This run uses the IHP SG13G2 PDK with a modified .lib file. The gates' delay, capacitance and power values were changed, so the results differ from those of the original IHP SG13G2. The other PDK files (.lef, .gds, wire RC) are unchanged.

**config.mk**
```make
export PLATFORM = ihp-sg13g2
export DESIGN_NAME = ripple_carry_adder
export DESIGN_NICKNAME = d
export VERILOG_FILES = /design/src/rtl/adder_pkg.sv /design/src/rtl/full_adder.sv /design/src/rtl/ripple_carry_adder.sv
export SDC_FILE = /design/constraint.sdc
export NUM_CORES = 1
export LEC_CHECK = 0
export ABC_AREA = 1
export CAP_MARGIN = 20
export CORE_AREA = 20 20 83 86
export DETAILED_ROUTE_END_ITERATION = 8
export DIE_AREA = 0 0 103 106
export DONT_BUFFER_PORTS = 1
export LIB_FILES = /design/modified/sg13g2_stdcell_typ_1p20V_25C.lib
export PLACE_DENSITY = 0.72
export RECOVER_POWER = 25
export SYNTH_ARGS = -nofsm -noshare
export SYNTH_HDL_FRONTEND = slang
export SYNTH_SLANG_ARGS = --single-unit
export TNS_END_PERCENT = 5
```
**constraint.sdc**
```tcl
create_clock -name vclk -period 2.32
set_input_delay 0 -clock vclk [all_inputs]
set_output_delay 0 -clock vclk [all_outputs]
set_load 0.02 [all_outputs]
```
**src/rtl/adder_pkg.sv**
```systemverilog
// Constants shared by the adder and multiplier library.
package adder_pkg;

    localparam int unsigned ADDER_DEFAULT_WIDTH = 32;

endpackage : adder_pkg

```
**src/rtl/full_adder.sv**
```systemverilog
// Single-bit full adder; one stage of the ripple carry chain.
module full_adder (
    input  logic a,
    input  logic b,
    input  logic cin,
    output logic s,
    output logic cout
);

    logic p;

    assign p    = a ^ b;
    assign s    = p ^ cin;
    assign cout = (a & b) | (cin & p);

endmodule : full_adder

```
**src/rtl/ripple_carry_adder.sv**
```systemverilog
// Two's-complement ripple-carry adder with carry-out, signed overflow flags and an
// optional output register stage.
module ripple_carry_adder
    import adder_pkg::*;
#(
    parameter int unsigned WIDTH   = ADDER_DEFAULT_WIDTH,
    parameter int unsigned REG_OUT = 0
) (
    input  logic             clk,
    input  logic             rst_n,
    input  logic [WIDTH-1:0] a,
    input  logic [WIDTH-1:0] b,
    input  logic             Cin,
    output logic [WIDTH-1:0] S,
    output logic             Cout,
    output logic             posOverflow,
    output logic             negOverflow
);

    logic [WIDTH:0]   carry;
    logic [WIDTH-1:0] sum_d;
    logic             cout_d;
    logic             pos_ovf_d;
    logic             neg_ovf_d;

    assign carry[0] = Cin;

    for (genvar i = 0; i < WIDTH; i++) begin : gen_fa
        full_adder u_fa (
            .a    (a[i]),
            .b    (b[i]),
            .cin  (carry[i]),
            .s    (sum_d[i]),
            .cout (carry[i+1])
        );
    end

    assign cout_d = carry[WIDTH];

    // Overflow only when both operands share a sign and the sum's sign differs.
    assign pos_ovf_d = ~a[WIDTH-1] & ~b[WIDTH-1] & sum_d[WIDTH-1];
    assign neg_ovf_d = a[WIDTH-1] & b[WIDTH-1] & ~sum_d[WIDTH-1];

    if (REG_OUT != 0) begin : gen_reg_out
        logic [WIDTH-1:0] sum_q;
        logic             cout_q;
        logic             pos_ovf_q;
        logic             neg_ovf_q;

        always_ff @(posedge clk or negedge rst_n) begin
            if (!rst_n) begin
                sum_q     <= '0;
                cout_q    <= 1'b0;
                pos_ovf_q <= 1'b0;
                neg_ovf_q <= 1'b0;
            end else begin
                sum_q     <= sum_d;
                cout_q    <= cout_d;
                pos_ovf_q <= pos_ovf_d;
                neg_ovf_q <= neg_ovf_d;
            end
        end

        assign S           = sum_q;
        assign Cout        = cout_q;
        assign posOverflow = pos_ovf_q;
        assign negOverflow = neg_ovf_q;
    end else begin : gen_comb_out
        // Clock and reset have no function in the combinational build.
        logic unused_clk_rst;
        assign unused_clk_rst = clk ^ rst_n;

        assign S           = sum_d;
        assign Cout        = cout_d;
        assign posOverflow = pos_ovf_d;
        assign negOverflow = neg_ovf_d;
    end

endmodule : ripple_carry_adder

```
**ihp-sg13g2_excerpts/config.mk**
```make
# From ihp-sg13g2/config.mk (excerpt)
# The design's config.mk overrides what is set with ?=.
export DONT_USE_CELLS += \
sg13g2_lgcp_1 \
sg13g2_sighold \
sg13g2_slgcp_1 \
sg13g2_dfrbp_2
export CORE_MARGIN ?= 17.5
export PLACE_DENSITY ?= 0.65
export MIN_ROUTING_LAYER    ?= Metal2
export MAX_ROUTING_LAYER    ?= Metal5
```
**ihp-sg13g2_excerpts/tech.lef**
```lef
# From ihp-sg13g2/lef/sg13g2_tech.lef (excerpt)
LAYER Metal2
  TYPE ROUTING ;
  DIRECTION VERTICAL ;
  PITCH 0.48 ;
  WIDTH 0.20 ;
END Metal2
LAYER Metal3
  TYPE ROUTING ;
  DIRECTION HORIZONTAL ;
  PITCH 0.42 ;
  WIDTH 0.20 ;
END Metal3
LAYER Metal4
  TYPE ROUTING ;
  DIRECTION VERTICAL ;
  PITCH 0.48 ;
  WIDTH 0.20 ;
END Metal4
LAYER Metal5
  TYPE ROUTING ;
  DIRECTION HORIZONTAL ;
  PITCH 0.42 ;
  WIDTH 0.20 ;
END Metal5
# From ihp-sg13g2/lef/sg13g2_stdcell.lef (excerpt)
SITE CoreSite
  CLASS CORE ;
  SIZE 0.48 BY 3.78 ;
END CoreSite
```
**ihp-sg13g2_excerpts/setRC.tcl**
```tcl
# From ihp-sg13g2/setRC.tcl (excerpt)
# kohm/um and pF/um, for estimates until the routed wires are extracted.
set_layer_rc -layer Metal2 -resistance 2.53519E-03 -capacitance 1.69121E-04
set_layer_rc -layer Metal3 -resistance 1.54329E-03 -capacitance 1.82832E-04
set_layer_rc -layer Metal4 -resistance 6.31424E-04 -capacitance 1.66454E-04
set_layer_rc -layer Metal5 -resistance 6.84051E-04 -capacitance 8.57431E-05
set_wire_rc -signal -resistance 2.07259E-03 -capacitance 1.73072E-04
set_wire_rc -clock -resistance 2.48603E-03 -capacitance 1.44812E-04
```
**ihp-sg13g2_excerpts/modified/cells.lib**
```liberty
/* modified .lib (not the original values) */
/* Excerpt of the modified library that the flow read. Cells: for some kinds of gate, the type with
   the most instances after synthesis (run 1). It also covers part of the worst setup path after
   layout (run 1). Some of that path's arcs have their delay table, with only the index points near
   the path's slews and loads. Further tables are examples, with their first few index points only.
   Everything else is left out. */
/* /design/modified/sg13g2_stdcell_typ_1p20V_25C.lib (modified) */
library (sg13g2_stdcell_typ_1p20V_25C) {
  delay_model : table_lookup;
  capacitive_load_unit (1,pf);
  leakage_power_unit : "1pW";
  time_unit : "1ns";
  voltage_unit : "1V";
  nom_voltage : 1.2;
  power_lut_template (POWER_7x7ds1) {
    variable_1 : input_transition_time;
    variable_2 : total_output_net_capacitance;
  }
  lu_table_template (TIMING_DELAY_7x7ds1) {
    variable_1 : input_net_transition;
    variable_2 : total_output_net_capacitance;
  }
  cell (sg13g2_a21oi_1) {
    area : 9.072;
    cell_leakage_power : 182.018;
    pin (Y) {
      direction : "output";
      function : "!((A1*A2)+B1)";
      max_capacitance : 0.3;
      timing () {
        related_pin : "A1";
        timing_sense : negative_unate;
        timing_type : combinational;
        cell_rise (TIMING_DELAY_7x7ds1) {
          index_1 ("0.0186, 0.0966");
          index_2 ("0.001, 0.0234");
          values ( \
            "0.0300225, 0.11437", \
            "0.0464946, 0.135144" \
          );
        }
      }
    }
    pin (A1) {
      direction : "input";
      capacitance : 0.00328517;
    }
    pin (A2) {
      direction : "input";
      capacitance : 0.00332394;
    }
    pin (B1) {
      direction : "input";
      capacitance : 0.00313734;
    }
  }
  cell (sg13g2_buf_1) {
    area : 7.2576;
    cell_leakage_power : 120.246;
    pin (X) {
      direction : "output";
      function : "A";
      max_capacitance : 0.3;
      timing () {
        related_pin : "A";
        timing_sense : positive_unate;
        timing_type : combinational;
        cell_rise (TIMING_DELAY_7x7ds1) {
          index_1 ("0.0186, 0.0966");
          index_2 ("0.001, 0.0234, 0.039");
          values ( \
            "0.057653, 0.133765, 0.184314", \
            "0.0962502, 0.173104, 0.223735" \
          );
        }
      }
      internal_power () {
        related_pin : "A";
        rise_power (POWER_7x7ds1) {
          index_1 ("0.0186, 0.0966");
          index_2 ("0.001, 0.0234, 0.039");
          values ( \
            "0.00382866, 0.00410336, 0.00409631", \
            "0.00364684, 0.003872, 0.00392346" \
          );
        }
      }
    }
    pin (A) {
      direction : "input";
      capacitance : 0.00219549;
    }
  }
  cell (sg13g2_inv_1) {
    area : 5.4432;
    cell_leakage_power : 69.9336;
    pin (Y) {
      direction : "output";
      function : "!(A)";
      max_capacitance : 0.3;
      timing () {
        related_pin : "A";
        timing_sense : negative_unate;
        timing_type : combinational;
        cell_rise (TIMING_DELAY_7x7ds1) {
          index_1 ("0.0186, 0.0966, 0.174");
          index_2 ("0.001, 0.0234");
          values ( \
            "0.0201534, 0.083199", \
            "0.0390367, 0.124831", \
            "0.0484701, 0.157809" \
          );
        }
      }
    }
    pin (A) {
      direction : "input";
      capacitance : 0.00326889;
    }
  }
  cell (sg13g2_nand2_1) {
    area : 7.2576;
    pin (Y) {
      direction : "output";
      function : "!(A*B)";
      max_capacitance : 0.3;
      timing () {
        related_pin : "A";
        timing_sense : negative_unate;
        timing_type : combinational;
        cell_rise (TIMING_DELAY_7x7ds1) {
          index_1 ("0.0186, 0.0966");
          index_2 ("0.001, 0.0234");
          values ( \
            "0.0154482, 0.059065", \
            "0.0297198, 0.0880688" \
          );
        }
        cell_fall (TIMING_DELAY_7x7ds1) {
          index_1 ("0.0186, 0.0966");
          index_2 ("0.001, 0.0234, 0.039");
          values ( \
            "0.0205015, 0.0844166, 0.12776", \
            "0.0359932, 0.112607, 0.15652" \
          );
        }
      }
    }
    pin (A) {
      direction : "input";
      capacitance : 0.00277049;
    }
    pin (B) {
      direction : "input";
      capacitance : 0.002859;
    }
  }
  cell (sg13g2_nand2_2) {
    area : 10.8864;
    cell_leakage_power : 279.435;
    pin (Y) {
      direction : "output";
      function : "!(A*B)";
      max_capacitance : 0.6;
      timing () {
        related_pin : "A";
        timing_sense : negative_unate;
        timing_type : combinational;
        cell_rise (TIMING_DELAY_7x7ds1) {
          index_1 ("0.0186, 0.0966");
          index_2 ("0.001, 0.0468, 0.078");
          values ( \
            "0.0139025, 0.0589513, 0.0884449", \
            "0.0265009, 0.0879594, 0.118476" \
          );
        }
      }
      internal_power () {
        related_pin : "B";
        rise_power (POWER_7x7ds1) {
          index_1 ("0.0186, 0.0966, 0.174");
          index_2 ("0.001, 0.0468");
          values ( \
            "0.00307008, 0.00333546", \
            "0.00284605, 0.00311694", \
            "0.00305964, 0.0030568" \
          );
        }
      }
    }
    pin (A) {
      direction : "input";
      capacitance : 0.00536796;
    }
    pin (B) {
      direction : "input";
      capacitance : 0.0054846;
    }
  }
  cell (sg13g2_nor2_2) {
    area : 10.8864;
    cell_leakage_power : 374.846;
    pin (Y) {
      direction : "output";
      function : "!(A+B)";
      max_capacitance : 0.3;
      timing () {
        related_pin : "A";
        timing_sense : negative_unate;
        timing_type : combinational;
        cell_rise (TIMING_DELAY_7x7ds1) {
          index_1 ("0.0186, 0.0966");
          index_2 ("0.001, 0.0234, 0.039");
          values ( \
            "0.0326975, 0.0881485, 0.125795", \
            "0.0520643, 0.113625, 0.151932" \
          );
        }
      }
    }
    pin (A) {
      direction : "input";
      capacitance : 0.00754432;
    }
    pin (B) {
      direction : "input";
      capacitance : 0.00728562;
    }
  }
  cell (sg13g2_o21ai_1) {
    area : 9.072;
    cell_leakage_power : 139.304;
    pin (Y) {
      direction : "output";
      function : "!((A1+A2)*B1)";
      max_capacitance : 0.3;
      timing () {
        related_pin : "A2";
        timing_sense : negative_unate;
        timing_type : combinational;
        cell_fall (TIMING_DELAY_7x7ds1) {
          index_1 ("0.0186, 0.0966");
          index_2 ("0.001, 0.0234, 0.039");
          values ( \
            "0.0271325, 0.0922344, 0.136523", \
            "0.0431703, 0.116431, 0.161292" \
          );
        }
      }
    }
    pin (A1) {
      direction : "input";
      capacitance : 0.00289953;
    }
    pin (A2) {
      direction : "input";
      capacitance : 0.00287292;
    }
    pin (B1) {
      direction : "input";
      capacitance : 0.00276028;
    }
  }
  cell (sg13g2_or2_1) {
    area : 9.072;
    cell_leakage_power : 170.045;
    pin (X) {
      direction : "output";
      function : "(A+B)";
      max_capacitance : 0.3;
      timing () {
        related_pin : "A";
        timing_sense : positive_unate;
        timing_type : combinational;
        cell_rise (TIMING_DELAY_7x7ds1) {
          index_1 ("0.0186, 0.0966");
          index_2 ("0.001, 0.0234");
          values ( \
            "0.0417114, 0.0905323", \
            "0.0692125, 0.118421" \
          );
        }
      }
    }
    pin (A) {
      direction : "input";
      capacitance : 0.0029625;
    }
    pin (B) {
      direction : "input";
      capacitance : 0.00275654;
    }
  }
  cell (sg13g2_xor2_1) {
    area : 14.5152;
    cell_leakage_power : 378.875;
    pin (X) {
      direction : "output";
      function : "(A^B)";
      max_capacitance : 0.3;
      timing () {
        related_pin : "A";
        timing_sense : non_unate;
        timing_type : combinational;
        cell_rise (TIMING_DELAY_7x7ds1) {
          index_1 ("0.0186, 0.0966");
          index_2 ("0.001, 0.0234, 0.039");
          values ( \
            "0.0369975, 0.12012, 0.177051", \
            "0.0550239, 0.140973, 0.198089" \
          );
        }
      }
      internal_power () {
        related_pin : "B";
        rise_power (POWER_7x7ds1) {
          index_1 ("0.0186, 0.0966");
          index_2 ("0.001, 0.0234, 0.039");
          values ( \
            "0.0043045, 0.00405086, 0.00391974", \
            "0.00388236, 0.00384873, 0.00376401" \
          );
        }
      }
    }
    pin (A) {
      direction : "input";
      capacitance : 0.00677942;
    }
    pin (B) {
      direction : "input";
      capacitance : 0.00606002;
    }
  }
}
```
The following results are with the modified .lib, not the original.
== After elaboration in Yosys (flattened, before gate mapping) ==
Index checks and enable logic that the tools add are counted.

* Eq/ne operators: 0
* Reduce and logical (&&, ||, !) cells: 0
* Magnitude comparators: 0
* Add/subtract/negate cells: 0
* $mul: 0
* Div/mod/pow operators: 0
* Shift-type cells: 0
* Muxes and demuxes: 0
* Bitwise logic cells: 166

{| class="wikitable"
|+ Operator list
! kind !! number
|-
| $and A1 B1 Y1 || 67
|-
| $xor A1 B1 Y1 || 64
|-
| $or A1 B1 Y1 || 32
|-
| $not A1 Y1 || 3
|}

* Input bits: 67
* Memories kept: 0
* Memory bits (read-only): 0
* Bits in writable memories: 0
* Register bits after elaboration: 0
* Logic and storage cells: 166
* Bits in latches: 0
* Output and inout bits: 35

== Depth between registers and ports, before layout ==
Gate-level depths: netlist (run 1).

* Depth after elaboration: 66
* Gate-level depth with buffers: 65
* Depth with buffers taken out: 64

== Modules after synthesis ==
From an unflattened synthesis (run 1), not the netlist that was laid out.

* Cell total of the unflattened synthesis: 294
* Area total of the unflattened synthesis: 2549.2 um^2

{| class="wikitable"
|+ By module, submodules not included
! module !! seq. area each (um^2) !! area each (um^2) !! times used !! cells each
|-
| full_adder || 0.0 || 78.0 || 32 || 9
|-
| ripple_carry_adder || 0.0 || 52.6 || 1 || 6
|}

== Worst setup path after synthesis (run 1) ==
Ideal clock, no wire load.

* Kind: input to output
* From: input a[0]
* To: output S[31]
* Data arrival time: 1931 ps
* Required time: 2320 ps
* Path buffers: 1
* Cell stages on the path: 65
* Slack: 389 ps
* Cell sequence: nor2_2 > o21ai_1 > nand2_1 > nand2_2 > nand2_2 > nand2_2 > nand2_2 > nand2_2 > nand2_2 > nand2_2 > nand2_2 > nand2_2 > nand2_2 > nand2_2 > nand2_2 > nand2_2 > nand2_2 > nand2_2 > [... 29 more ...] > nand2_2 > nand2_2 > nand2_2 > nand2_2 > nand2_2 > nand2_2 > nand2_2 > nand2_2 > nand2_2 > nand2_2 > nand2_2 > nand2_2 > nand2_2 > nand2_2 > nand2_1 > nand2_1 > nand2_1 > buf_1

* Word-level cells in the longest chain between the ends: 64
* Elaborated cells between the ends (all ways): 65
* Those cells by class: bitwise (65)

{| class="wikitable"
|+ Ends and longest elaborated chain
! element !! RTL line !! RTL
|-
| start: declaration || ripple_carry_adder.sv:11 || <nowiki>input logic [WIDTH-1:0] a,</nowiki>
|-
| $xor A1 B1 Y1 || full_adder.sv:12 || <nowiki>assign p = a ^ b;</nowiki>
|-
| $and A1 B1 Y1 || full_adder.sv:14 || <nowiki>assign cout = (a & b) | (cin & p);</nowiki>
|-
| $or A1 B1 Y1 (*) || full_adder.sv:14 ||
|-
| $and A1 B1 Y1 (*) || full_adder.sv:14 ||
|-
| $or A1 B1 Y1 (*) || full_adder.sv:14 ||
|-
| $and A1 B1 Y1 (*) || full_adder.sv:14 ||
|-
| $or A1 B1 Y1 (*) || full_adder.sv:14 ||
|-
| $and A1 B1 Y1 (*) || full_adder.sv:14 ||
|-
| [... 48 more ...] || -- ||
|-
| $or A1 B1 Y1 (*) || full_adder.sv:14 ||
|-
| $and A1 B1 Y1 (*) || full_adder.sv:14 ||
|-
| $or A1 B1 Y1 (*) || full_adder.sv:14 ||
|-
| $and A1 B1 Y1 (*) || full_adder.sv:14 ||
|-
| $or A1 B1 Y1 (*) || full_adder.sv:14 ||
|-
| $and A1 B1 Y1 (*) || full_adder.sv:14 ||
|-
| $or A1 B1 Y1 (*) || full_adder.sv:14 ||
|-
| $xor A1 B1 Y1 (*) || full_adder.sv:13 || <nowiki>assign s = p ^ cin;</nowiki>
|-
| end: declaration || ripple_carry_adder.sv:14 || <nowiki>output logic [WIDTH-1:0] S,</nowiki>
|}

Every way passes the cells marked *; elsewhere a longest branch is shown, timed or not.

== Final worst setup path (run 1) ==
* From: input a[0]
* To: output Cout

* Word-level cells in the longest chain between the ends: 65
* Elaborated cells between the ends (all ways): 66
* Those cells by class: bitwise (66)

{| class="wikitable"
|+ Ends and longest elaborated chain
! element !! RTL line !! RTL
|-
| $xor A1 B1 Y1 || full_adder.sv:12 ||
|-
| $and A1 B1 Y1 || full_adder.sv:14 ||
|-
| $or A1 B1 Y1 (*) || full_adder.sv:14 ||
|-
| $and A1 B1 Y1 (*) || full_adder.sv:14 ||
|-
| $or A1 B1 Y1 (*) || full_adder.sv:14 ||
|-
| $and A1 B1 Y1 (*) || full_adder.sv:14 ||
|-
| $or A1 B1 Y1 (*) || full_adder.sv:14 ||
|-
| $and A1 B1 Y1 (*) || full_adder.sv:14 ||
|-
| [... 49 more ...] || -- ||
|-
| $and A1 B1 Y1 (*) || full_adder.sv:14 ||
|-
| $or A1 B1 Y1 (*) || full_adder.sv:14 ||
|-
| $and A1 B1 Y1 (*) || full_adder.sv:14 ||
|-
| $or A1 B1 Y1 (*) || full_adder.sv:14 ||
|-
| $and A1 B1 Y1 (*) || full_adder.sv:14 ||
|-
| $or A1 B1 Y1 (*) || full_adder.sv:14 ||
|-
| $and A1 B1 Y1 (*) || full_adder.sv:14 ||
|-
| $or A1 B1 Y1 (*) || full_adder.sv:14 ||
|-
| end: declaration || ripple_carry_adder.sv:15 || <nowiki>output logic Cout,</nowiki>
|}

Marked as above.

== Use of the excerpt's cells after synthesis (run 1) ==
{| class="wikitable"
|+ Instances and area
! cell !! number !! area of all instances (um^2)
|-
| xor2_1 || 60 || 870.9
|-
| nand2_2 || 58 || 631.4
|-
| nand2_1 || 39 || 283.0
|-
| buf_1 || 32 || 232.2
|-
| inv_1 || 2 || 10.9
|-
| nor2_2 || 1 || 10.9
|-
| a21oi_1 || 1 || 9.1
|-
| o21ai_1 || 1 || 9.1
|-
| or2_1 || 1 || 9.1
|-
| other types (5) || 5 || 52.6
|-
| all cells || 200 || 2119.2
|}

== Slew, load and delay along the final worst setup path (run 1) ==
Extracted parasitics: loads include the wires, and delays are computed at the effective capacitance, not at the whole load.

* Kind: input to output
* Input arrival: 0.0000 ns

{| class="wikitable"
|+ Arcs
! cell !! pins !! edge in and out !! wire delay to the input (ns) !! input slew (ns) !! load (pF) !! arc delay (ns) !! arrival at the output (ns)
|-
| nor2_2 || A->Y || fall->rise || 0.0002 || 0.0004 || 0.0075 || 0.0439 || 0.0441
|-
| o21ai_1 || A2->Y || rise->fall || 0.0001 || 0.0375 || 0.0110 || 0.0608 || 0.1050
|-
| nand2_1 || A->Y || fall->rise || 0.0001 || 0.0550 || 0.0062 || 0.0338 || 0.1388
|-
| nand2_2 || A->Y || rise->fall || 0.0001 || 0.0289 || 0.0141 || 0.0408 || 0.1797
|-
| nand2_2 || A->Y || fall->rise || 0.0002 || 0.0364 || 0.0065 || 0.0226 || 0.2025
|-
| nand2_2 || A->Y || rise->fall || 0.0001 || 0.0231 || 0.0152 || 0.0410 || 0.2436
|-
| nand2_2 || A->Y || fall->rise || 0.0002 || 0.0378 || 0.0072 || 0.0236 || 0.2674
|-
| nand2_2 || A->Y || rise->fall || 0.0001 || 0.0249 || 0.0142 || 0.0401 || 0.3075
|-
| nand2_2 || A->Y || fall->rise || 0.0001 || 0.0361 || 0.0065 || 0.0226 || 0.3302
|-
| nand2_2 || A->Y || rise->fall || 0.0001 || 0.0237 || 0.0127 || 0.0375 || 0.3677
|-
| nand2_2 || A->Y || fall->rise || 0.0001 || 0.0331 || 0.0062 || 0.0217 || 0.3895
|-
| nand2_2 || A->Y || rise->fall || 0.0000 || 0.0228 || 0.0125 || 0.0370 || 0.4265
|-
| [... 40 more ...] || -- || -- || -- || -- || -- || -- || --
|-
| nand2_2 || A->Y || fall->rise || 0.0002 || 0.0333 || 0.0061 || 0.0216 || 1.6464
|-
| nand2_2 || A->Y || rise->fall || 0.0000 || 0.0220 || 0.0125 || 0.0368 || 1.6832
|-
| nand2_2 || A->Y || fall->rise || 0.0000 || 0.0325 || 0.0065 || 0.0219 || 1.7052
|-
| nand2_2 || A->Y || rise->fall || 0.0000 || 0.0230 || 0.0133 || 0.0383 || 1.7436
|-
| nand2_2 || A->Y || fall->rise || 0.0001 || 0.0342 || 0.0067 || 0.0224 || 1.7660
|-
| nand2_2 || A->Y || rise->fall || 0.0000 || 0.0231 || 0.0175 || 0.0445 || 1.8106
|-
| nand2_2 || A->Y || fall->rise || 0.0002 || 0.0423 || 0.0078 || 0.0251 || 1.8359
|-
| nand2_2 || A->Y || rise->fall || 0.0001 || 0.0252 || 0.0137 || 0.0393 || 1.8753
|-
| nand2_2 || A->Y || fall->rise || 0.0001 || 0.0351 || 0.0180 || 0.0344 || 1.9098
|-
| nand2_1 || A->Y || rise->fall || 0.0003 || 0.0376 || 0.0086 || 0.0468 || 1.9569
|-
| nand2_1 || A->Y || fall->rise || 0.0001 || 0.0416 || 0.0046 || 0.0274 || 1.9844
|-
| nand2_1 || A->Y || rise->fall || 0.0001 || 0.0226 || 0.0244 || 0.0883 || 2.0727
|}

* Data arrival time: 2.0731 ns
* Required time: 2.3200 ns
* Slack: 0.2469 ns

The following results are with the modified .lib, not the original.
==> results.json, run 1 <==
{
  "power.sequential.fraction_pct": 0,
  "internal_power_uw": 56.3,
  "number_of_max_fanout_violations_in_the_final_report": 0,
  "final.clkbuf_count": 0,
  "cts.hold.buffers_added": 0,
  "setup_total_negative_slack_ns": 0,
  "tapcell.inserted": 0,
  "filler_cell_count": 239,
  "power.leakage_uw": 0.224,
  "multi_input_comb_area_um2": 1870,
  "worstPathRequired_ns": 2.32,
  "hold_viol_final": 0,
  "maxCapViolCount": 0,
  "worst-path-buf-inv": 0,
  "max_stage_delay_ns": 0.09,
  "worst_path_dominant_cell_family": "simple AND/OR/NAND/NOR gates",
  "power.density_cell_area_nw_per_um2": 126,
  "net-switching-power_uw": 180,
  "design.seq.count": 0,
  "final.period_utilization_pct": 89.4,
  "power_uw": 237,
  "grt_first_pass_wirelength_mm": 6.56,
  "yosys_warnings": 0,
  "antenna_found_initial": 0,
  "post_cts.repair.setup_buffers": 0,
  "worst_ep_arrival_time_ns": 2.07,
  "gp_congestion": 0.606,
  "path_depth": 64,
  "fmaxAchievable_mhz": 482,
  "hp-class": "input pin to primary output",
  "postSynthCellCount": 200,
  "chipHeight_um": 106,
  "starting_density_of_the_core_pct": 56.2,
  "timing_worst_slew_pin_value_ns": 0.156,
  "timing.final.ws_setup_ns": 0.247,
  "detailroute.via_count": 912,
  "layout.area.seq_um2": 0,
  "slew_violations": 0,
  "crit_path_top_delay_cell": "nand2_1",
  "gr-total-overflow": 0,
  "timing.max_slew.rel_slack_pct": 93.8,
  "worstSetupEndpointType": "primary output",
  "drt_first_pass_iters": 4,
  "grt_max_degree": 5,
  "critical_path.startpoint_type": "input pin",
  "post-synth-top-area-fraction_pct": 41.1,
  "final_layout_size_suffix_gt1_share_pct": 35.1,
  "sw_frac_of_total_pct": 76.1,
  "power.sequential.total_uw": 0,
  "synth.net_count": 267,
  "share_of_total_power_in_combinational_logic_pct": 99.9,
  "numPortBuffers": 0,
  "post-route-drc-count": 0,
  "routed_wire_length_mm": 4.56,
  "synthToLayoutAreaGrowth_pct": -11.0,
  "die-area_um2": 10900,
  "ys_types": 14,
  "critical-path-top-cell-by-count": "nand2_2",
  "outcome": "finished clean",
  "synth_seq_area_share_pct": 0,
  "synthTopCellsByArea": "xor2_1 (41%), nand2_2 (30%), nand2_1 (13%), buf_1 (11%), xnor2_1 (0.68%)",
  "top_power_group": "combinational cells",
  "worst-path-max-fanout": 4,
  "share_of_the_core_filled_with_cells_pct": 50.0,
  "worst_vdd_rail_ir_drop_mv": 0.742,
  "first_global_vias": 943,
  "die_w_um": 103,
  "diodes": 0,
  "finish.net_count": 237,
  "vias_per_cell": 5.43,
  "gr-usage-all-layers_pct": 5.42,
  "cts_resized": 0,
  "post_route_antenna_net_violation_count": 0,
  "row_count": 16,
  "dpl_worst_slack_ns": 0.231,
  "pg_comb_uw": 237,
  "synth_area_per_cell_um2": 10.6,
  "hold_path_depth": 1,
  "floorplan.io_pins": 102,
  "synth_area_leader_cell": "xor2_1",
  "drt_iter0_markers": 30,
  "synth_area_um2": 2120,
  "post_drt_wl_per_cell_um": 27.2,
  "rsz0062_at_grt": "false",
  "design.core.area_um2": 3770,
  "dp_hpwl_mm": 4.42,
  "final.min_clock_period_ns": 2.07,
  "path_class": "input pin to primary output",
  "final-setup-viol-count": 0
}
cells by family after synthesis:
logic type	after synthesis	share of synthesized area, %
and+or+nand+nor	102	45.5
AOI/OAI and AO/OA	2	0.856
xor gates and xnor gates	61	41.8
buffers and inverters	35	11.8
cells in the mapped netlist:
library cell	number
nand3_1	1
nand3b_1	1
nor2_2	1
xnor2_1	1
or2_1	1
buf_1	32
inv_2	1
nand2b_1	1
nand2_2	58
a21oi_1	1
inv_1	2
o21ai_1	1
nand2_1	39
xor2_1	60
metal layers:
metal | part of all wire [%] | routed length (µm) | GRT usage (%) | vias up
Metal5 | 0 | 0 | 0 | -
Metal2 | 50 | 2290 | 13.1 | 391
Metal3 | 49 | 2220 | 9.18 | 16
Metal1 | - | - | - | 505
Metal4 | 1.1 | 52 | 0 | 0
area by class of cell:
| class | instances | share of cell area (%) |
|---|---|---|
| inverter | 3 | 0.866 |
| multi-input combinational | 165 | 99.1 |
placed cells by master, fill, tap and decap left out, drive strengths merged:
master  Yosys  final
a21oi       1      1
inv         3      3
nand2      97     97
nand2b      1      1
nand3       1      1
nand3b      1      1
nor2        1      1
o21ai       1      1
or2         1      1
xnor2       1      1
xor2       60     60
path summary, 6_finish.rpt:
kind | slack (ns) | startpoint | end
max | 0.25 | a[0] | Cout
min | 0.08 | Cin | S[0]
per-stage QoR:
step                      instances  hold WS, ns  area [µm²]
after floorplan                 200       0.0880        2120
after CTS                       168       0.0864        1890
after global placement          168       0.0871        1890
after global routing            168       0.0885        1890
after detailed placement        168       0.0864        1890
final                           168       0.0817        1890
power groups by stage:
stage / Combinational (µW) / Sequential, µW / Clock (µW)
5_1_grt: 258 / 0 / 0
4_1_cts: 242 / 0 / 0
2_1_floorplan: 238 / 0 / 0
3_3_place_gp: 233 / 0 / 0
3_5_place_dp: 241 / 0 / 0
Power figures use the tool's default switching activity.
==> run 2: changes to the inputs <==
- CORE_AREA: 20 20 83 86 -> default
- CORE_MARGIN: default -> 20
- CORE_UTILIZATION: default -> 55
- DIE_AREA: 0 0 103 106 -> default
- PLACE_DENSITY: 0.72 -> 0.73
The following results are with the modified .lib, not the original.
==> run 2 against run 1 <==
Net effect: final cell count unchanged; final area barely moved; power is 0.71% lower; global-route usage barely moved; first-iteration DRC count is 60% lower; sequential share of layout area unchanged; flip-flop and latch count unchanged; via count down 4.8%; largest power group unchanged; highest routed layer is now Metal3.
==> results.json, run 2 (synthesis gave the netlist of run 1 again) <==
{
  "floorplan.io_pins": 102,
  "layout.cells.most_common": "xor2_1",
  "detailroute.via_count": 868,
  "die_w_um": 102,
  "post_route_antenna_net_violation_count": 0,
  "post_cts.repair.setup_buffers": 0,
  "drt_iter0_markers": 12,
  "crit_path_top_delay_cell": "nand2_1",
  "design.core.area_um2": 3480,
  "hp-class": "input pin to primary output",
  "tapcell.inserted": 0,
  "post_drt_wl_per_cell_um": 26.0,
  "critical-path-top-cell-by-count": "nand2_2",
  "first_global_vias": 872,
  "cts_resized": 0,
  "worst_ep_arrival_time_ns": 2.05,
  "fmaxAchievable_mhz": 488,
  "setup_total_negative_slack_ns": 0,
  "routed_wire_length_mm": 4.37,
  "rsz0062_at_grt": "false",
  "most-common-layout-cells": "xor2_1 (60), nand2_2 (57), nand2_1 (40), inv_1 (2)",
  "finish.net_count": 237,
  "final.period_utilization_pct": 88.4,
  "die-area_um2": 10400,
  "chipHeight_um": 102,
  "place_inst": 168,
  "power.density_cell_area_nw_per_um2": 125,
  "grt_first_pass_wirelength_mm": 6.23,
  "power.sequential.fraction_pct": 0,
  "sw_frac_of_total_pct": 76.0,
  "hold_viol_final": 0,
  "power_uw": 235,
  "slew_violations": 0,
  "maxCapViolCount": 0,
  "final-setup-viol-count": 0,
  "dp_hpwl_mm": 4.22,
  "layout.area.seq_um2": 0,
  "outcome": "finished clean",
  "diodes": 0,
  "design.seq.count": 0,
  "net-switching-power_uw": 179,
  "path_class": "input pin to primary output",
  "pg_comb_uw": 235,
  "worst_vdd_rail_ir_drop_mv": 1.54,
  "final.min_clock_period_ns": 2.05,
  "power.sequential.total_uw": 0,
  "top_power_group": "combinational cells",
  "numPortBuffers": 0,
  "final_layout_size_suffix_gt1_share_pct": 35.1,
  "critical_path.startpoint_type": "input pin",
  "antenna_found_initial": 0,
  "row_count": 15,
  "worstPathRequired_ns": 2.32,
  "gp_congestion": 0.600,
  "grt_max_degree": 5,
  "internal_power_uw": 56.2,
  "synthToLayoutAreaGrowth_pct": -11.1,
  "worstSetupEndpointType": "primary output",
  "final_cell_area_um2": 1880,
  "gr-usage-all-layers_pct": 5.45,
  "starting_density_of_the_core_pct": 60.8,
  "timing_worst_slew_pin_value_ns": 0.159,
  "worst-path-max-fanout": 4,
  "drt_first_pass_iters": 4,
  "final.clkbuf_count": 0,
  "instances_no_fill": 168,
  "share_of_total_power_in_combinational_logic_pct": 99.9,
  "cts.hold.buffers_added": 0,
  "placedInstanceArea_um2": 1890,
  "max_stage_delay_ns": 0.09,
  "timing.max_slew.rel_slack_pct": 93.7,
  "gr-total-overflow": 0,
  "share_of_the_core_filled_with_cells_pct": 54.1,
  "power.leakage_uw": 0.196,
  "post-route-drc-count": 0,
  "vias_per_cell": 5.17,
  "number_of_max_fanout_violations_in_the_final_report": 0
}
run 2: changes by cell type in the layout (fill, tap and decap cells not counted):
cell,delta
inv_1,-1
inv_2,+1
nand2_1,+1
nand2_2,-1
run 2: power groups by stage:
stage	Combinational [µW]	Sequential, µW	Clock [µW]
after detailed placement	239	0	0
after CTS	240	0	0
after global routing	256	0	0
after global placement	233	0	0
after floorplan	238	0	0
run 2: area by class of cell:
| class | count | area [µm²] |
|---|---|---|
| multi-input cells | 165 | 1870 |
| fillers | 203 | 1600 |
| inverters | 3 | 18.1 |
run 2: through the flow:
step / hold slack, ns / worst slack (ns)
2_1_floorplan: 0.0880 / 0.389
4_1_cts: 0.0876 / 0.272
3_5_place_dp: 0.0876 / 0.273
5_1_grt: 0.0896 / 0.0319
6_report: 0.0823 / 0.270
3_3_place_gp: 0.0872 / 0.353
run 2: worst paths after layout:
path / depth (start not counted) / end / from
min: 1 / S[0] / Cin
max: 64 / Cout / a[0]
run 2: worst max-delay path, delay by kind of cell:
| family | cells | cell delay (ns) |
|---|---|---|
| compound gates | 1 | 0.06 |
| simple gates | 63 | 2.00 |
run 2: routing by layer:
metal / GRT usage (%) / wire length (µm) / up-vias
Metal5: 0 / 0 / -
Metal4: 0 / 0 / 0
Metal3: 9.29 / 2080 / 0
Metal2: 12.9 / 2290 / 361
Metal1: - / - / 507
==> run 3: changes to the inputs <==
- CORE_MARGIN: 20 -> 24
The following results are with the modified .lib, not the original.
==> run 3 against run 2 <==
Net effect: via count down 1.2%; die area increased by 16%; fmax decreased by 0.99%; first-iteration DRC count increased by 130%; setup slack got worse by 0.021 ns; combinational power about the same.
==> results.json, run 3 (synthesis gave the netlist of run 1 again) <==
{
  "outcome": "finished clean",
  "starting_density_of_the_core_pct": 60.4,
  "gp_congestion": 0.588,
  "diodes": 0,
  "sw_frac_of_total_pct": 76.3,
  "tapcell.inserted": 0,
  "grt_max_degree": 5,
  "worst_ep_arrival_time_ns": 2.07,
  "power.density_cell_area_nw_per_um2": 126,
  "worst-path-buf-inv": 0,
  "power.sequential.fraction_pct": 0,
  "most-common-layout-cells": "xor2_1 (60), nand2_2 (56), nand2_1 (41), inv_1 (2)",
  "gr-usage-all-layers_pct": 5.03,
  "post-route-drc-count": 0,
  "power.leakage_uw": 0.200,
  "drt_iter0_markers": 27,
  "maxCapViolCount": 0,
  "chipHeight_um": 110,
  "power.sequential.total_uw": 0,
  "path_class": "input pin to primary output",
  "top_power_group": "combinational cells",
  "row_count": 15,
  "numPortBuffers": 0,
  "finish.net_count": 237,
  "number_of_max_fanout_violations_in_the_final_report": 0,
  "synthToLayoutAreaGrowth_pct": -11.3,
  "worstPathRequired_ns": 2.32,
  "die-area_um2": 12100,
  "grt_first_pass_wirelength_mm": 6.62,
  "pg_comb_uw": 237,
  "fmaxAchievable_mhz": 483,
  "internal_power_uw": 56.1,
  "timing.hold.worst.start": "Cin",
  "critical-path-top-cell-by-count": "nand2_2",
  "layout.area.seq_um2": 0,
  "dp_hpwl_mm": 4.66,
  "floorplan.io_pins": 102,
  "cts.hold.buffers_added": 0,
  "crit_path_top_delay_cell": "nand2_1",
  "dpl_worst_slack_ns": 0.251,
  "share_of_total_power_in_combinational_logic_pct": 99.9,
  "timing.final.ws_setup_ns": 0.249,
  "detailroute.via_count": 858,
  "rsz0062_at_grt": "false",
  "min_delay_worst_endpoint": "S[0]",
  "hold_path_depth": 1,
  "final.period_utilization_pct": 89.2,
  "cts_resized": 0,
  "setup_total_negative_slack_ns": 0,
  "die_w_um": 110,
  "design.seq.count": 0,
  "post_drt_wl_per_cell_um": 28.6,
  "hp-class": "input pin to primary output",
  "drt_first_pass_iters": 3,
  "critical_path.startpoint_type": "input pin",
  "slew_violations": 0,
  "timing_worst_slew_pin_value_ns": 0.161,
  "max_stage_delay_ns": 0.09,
  "routed_wire_length_mm": 4.80,
  "gr-total-overflow": 0,
  "post_route_antenna_net_violation_count": 0,
  "design.core.area_um2": 3510,
  "worst_vdd_rail_ir_drop_mv": 0.822,
  "worst-path-max-fanout": 4,
  "hold_viol_final": 0,
  "final.min_clock_period_ns": 2.07,
  "final.clkbuf_count": 0,
  "vias_per_cell": 5.11,
  "first_global_vias": 873,
  "final-setup-viol-count": 0,
  "final_layout_size_suffix_gt1_share_pct": 34.5,
  "layout.cells.most_common": "xor2_1",
  "post_cts.repair.setup_buffers": 0,
  "antenna_found_initial": 0,
  "worst_path_dominant_cell_family": "simple AND/OR/NAND/NOR gates",
  "worstSetupEndpointType": "primary output",
  "net-switching-power_uw": 181,
  "timing.max_slew.rel_slack_pct": 93.6
}
[run 3: final cells by class]
type	count	area, µm²
Fill cell	209	1630
Inverter	3	18.1
Multi-Input combinational cell	165	1860
[run 3: worst max path at each step]
stage               depth (start not counted)          end  slack, ns  startpoint
floorplan                                  65        S[31]       0.39        a[0]
global placement                           63  negOverflow       0.35        a[0]
detailed placement                         64        S[31]       0.25        a[0]
CTS                                        64        S[31]       0.25        a[0]
global route                               64         Cout       0.04        a[0]
finish                                     64         Cout       0.25        a[0]
[run 3: through the flow]
step	hold WS, ns	utilization, %	total power, µW	instance area (µm²)	instances
after floorplan	0.0880	-	238	2120	200
after global placement	0.0886	53.7	236	1890	168
after detailed placement	0.0894	53.7	243	1890	168
after CTS	0.0895	53.7	243	1890	168
after global routing	0.0932	53.5	259	1880	168
final	0.0836	53.5	237	1880	168
[run 3: power by group through the flow]
stage	Combinational [µW]	Clock (µW)	Sequential [µW]
2_1_floorplan	238	0	0
3_3_place_gp	236	0	0
3_5_place_dp	243	0	0
4_1_cts	243	0	0
5_1_grt	259	0	0
[run 3: layer usage]
metal	up-vias	GRT usage (%)	wire length, µm
Metal4	0	0	0
Metal2	352	11.9	2560
Metal1	506	-	-
Metal5	-	0	0
Metal3	0	8.60	2250
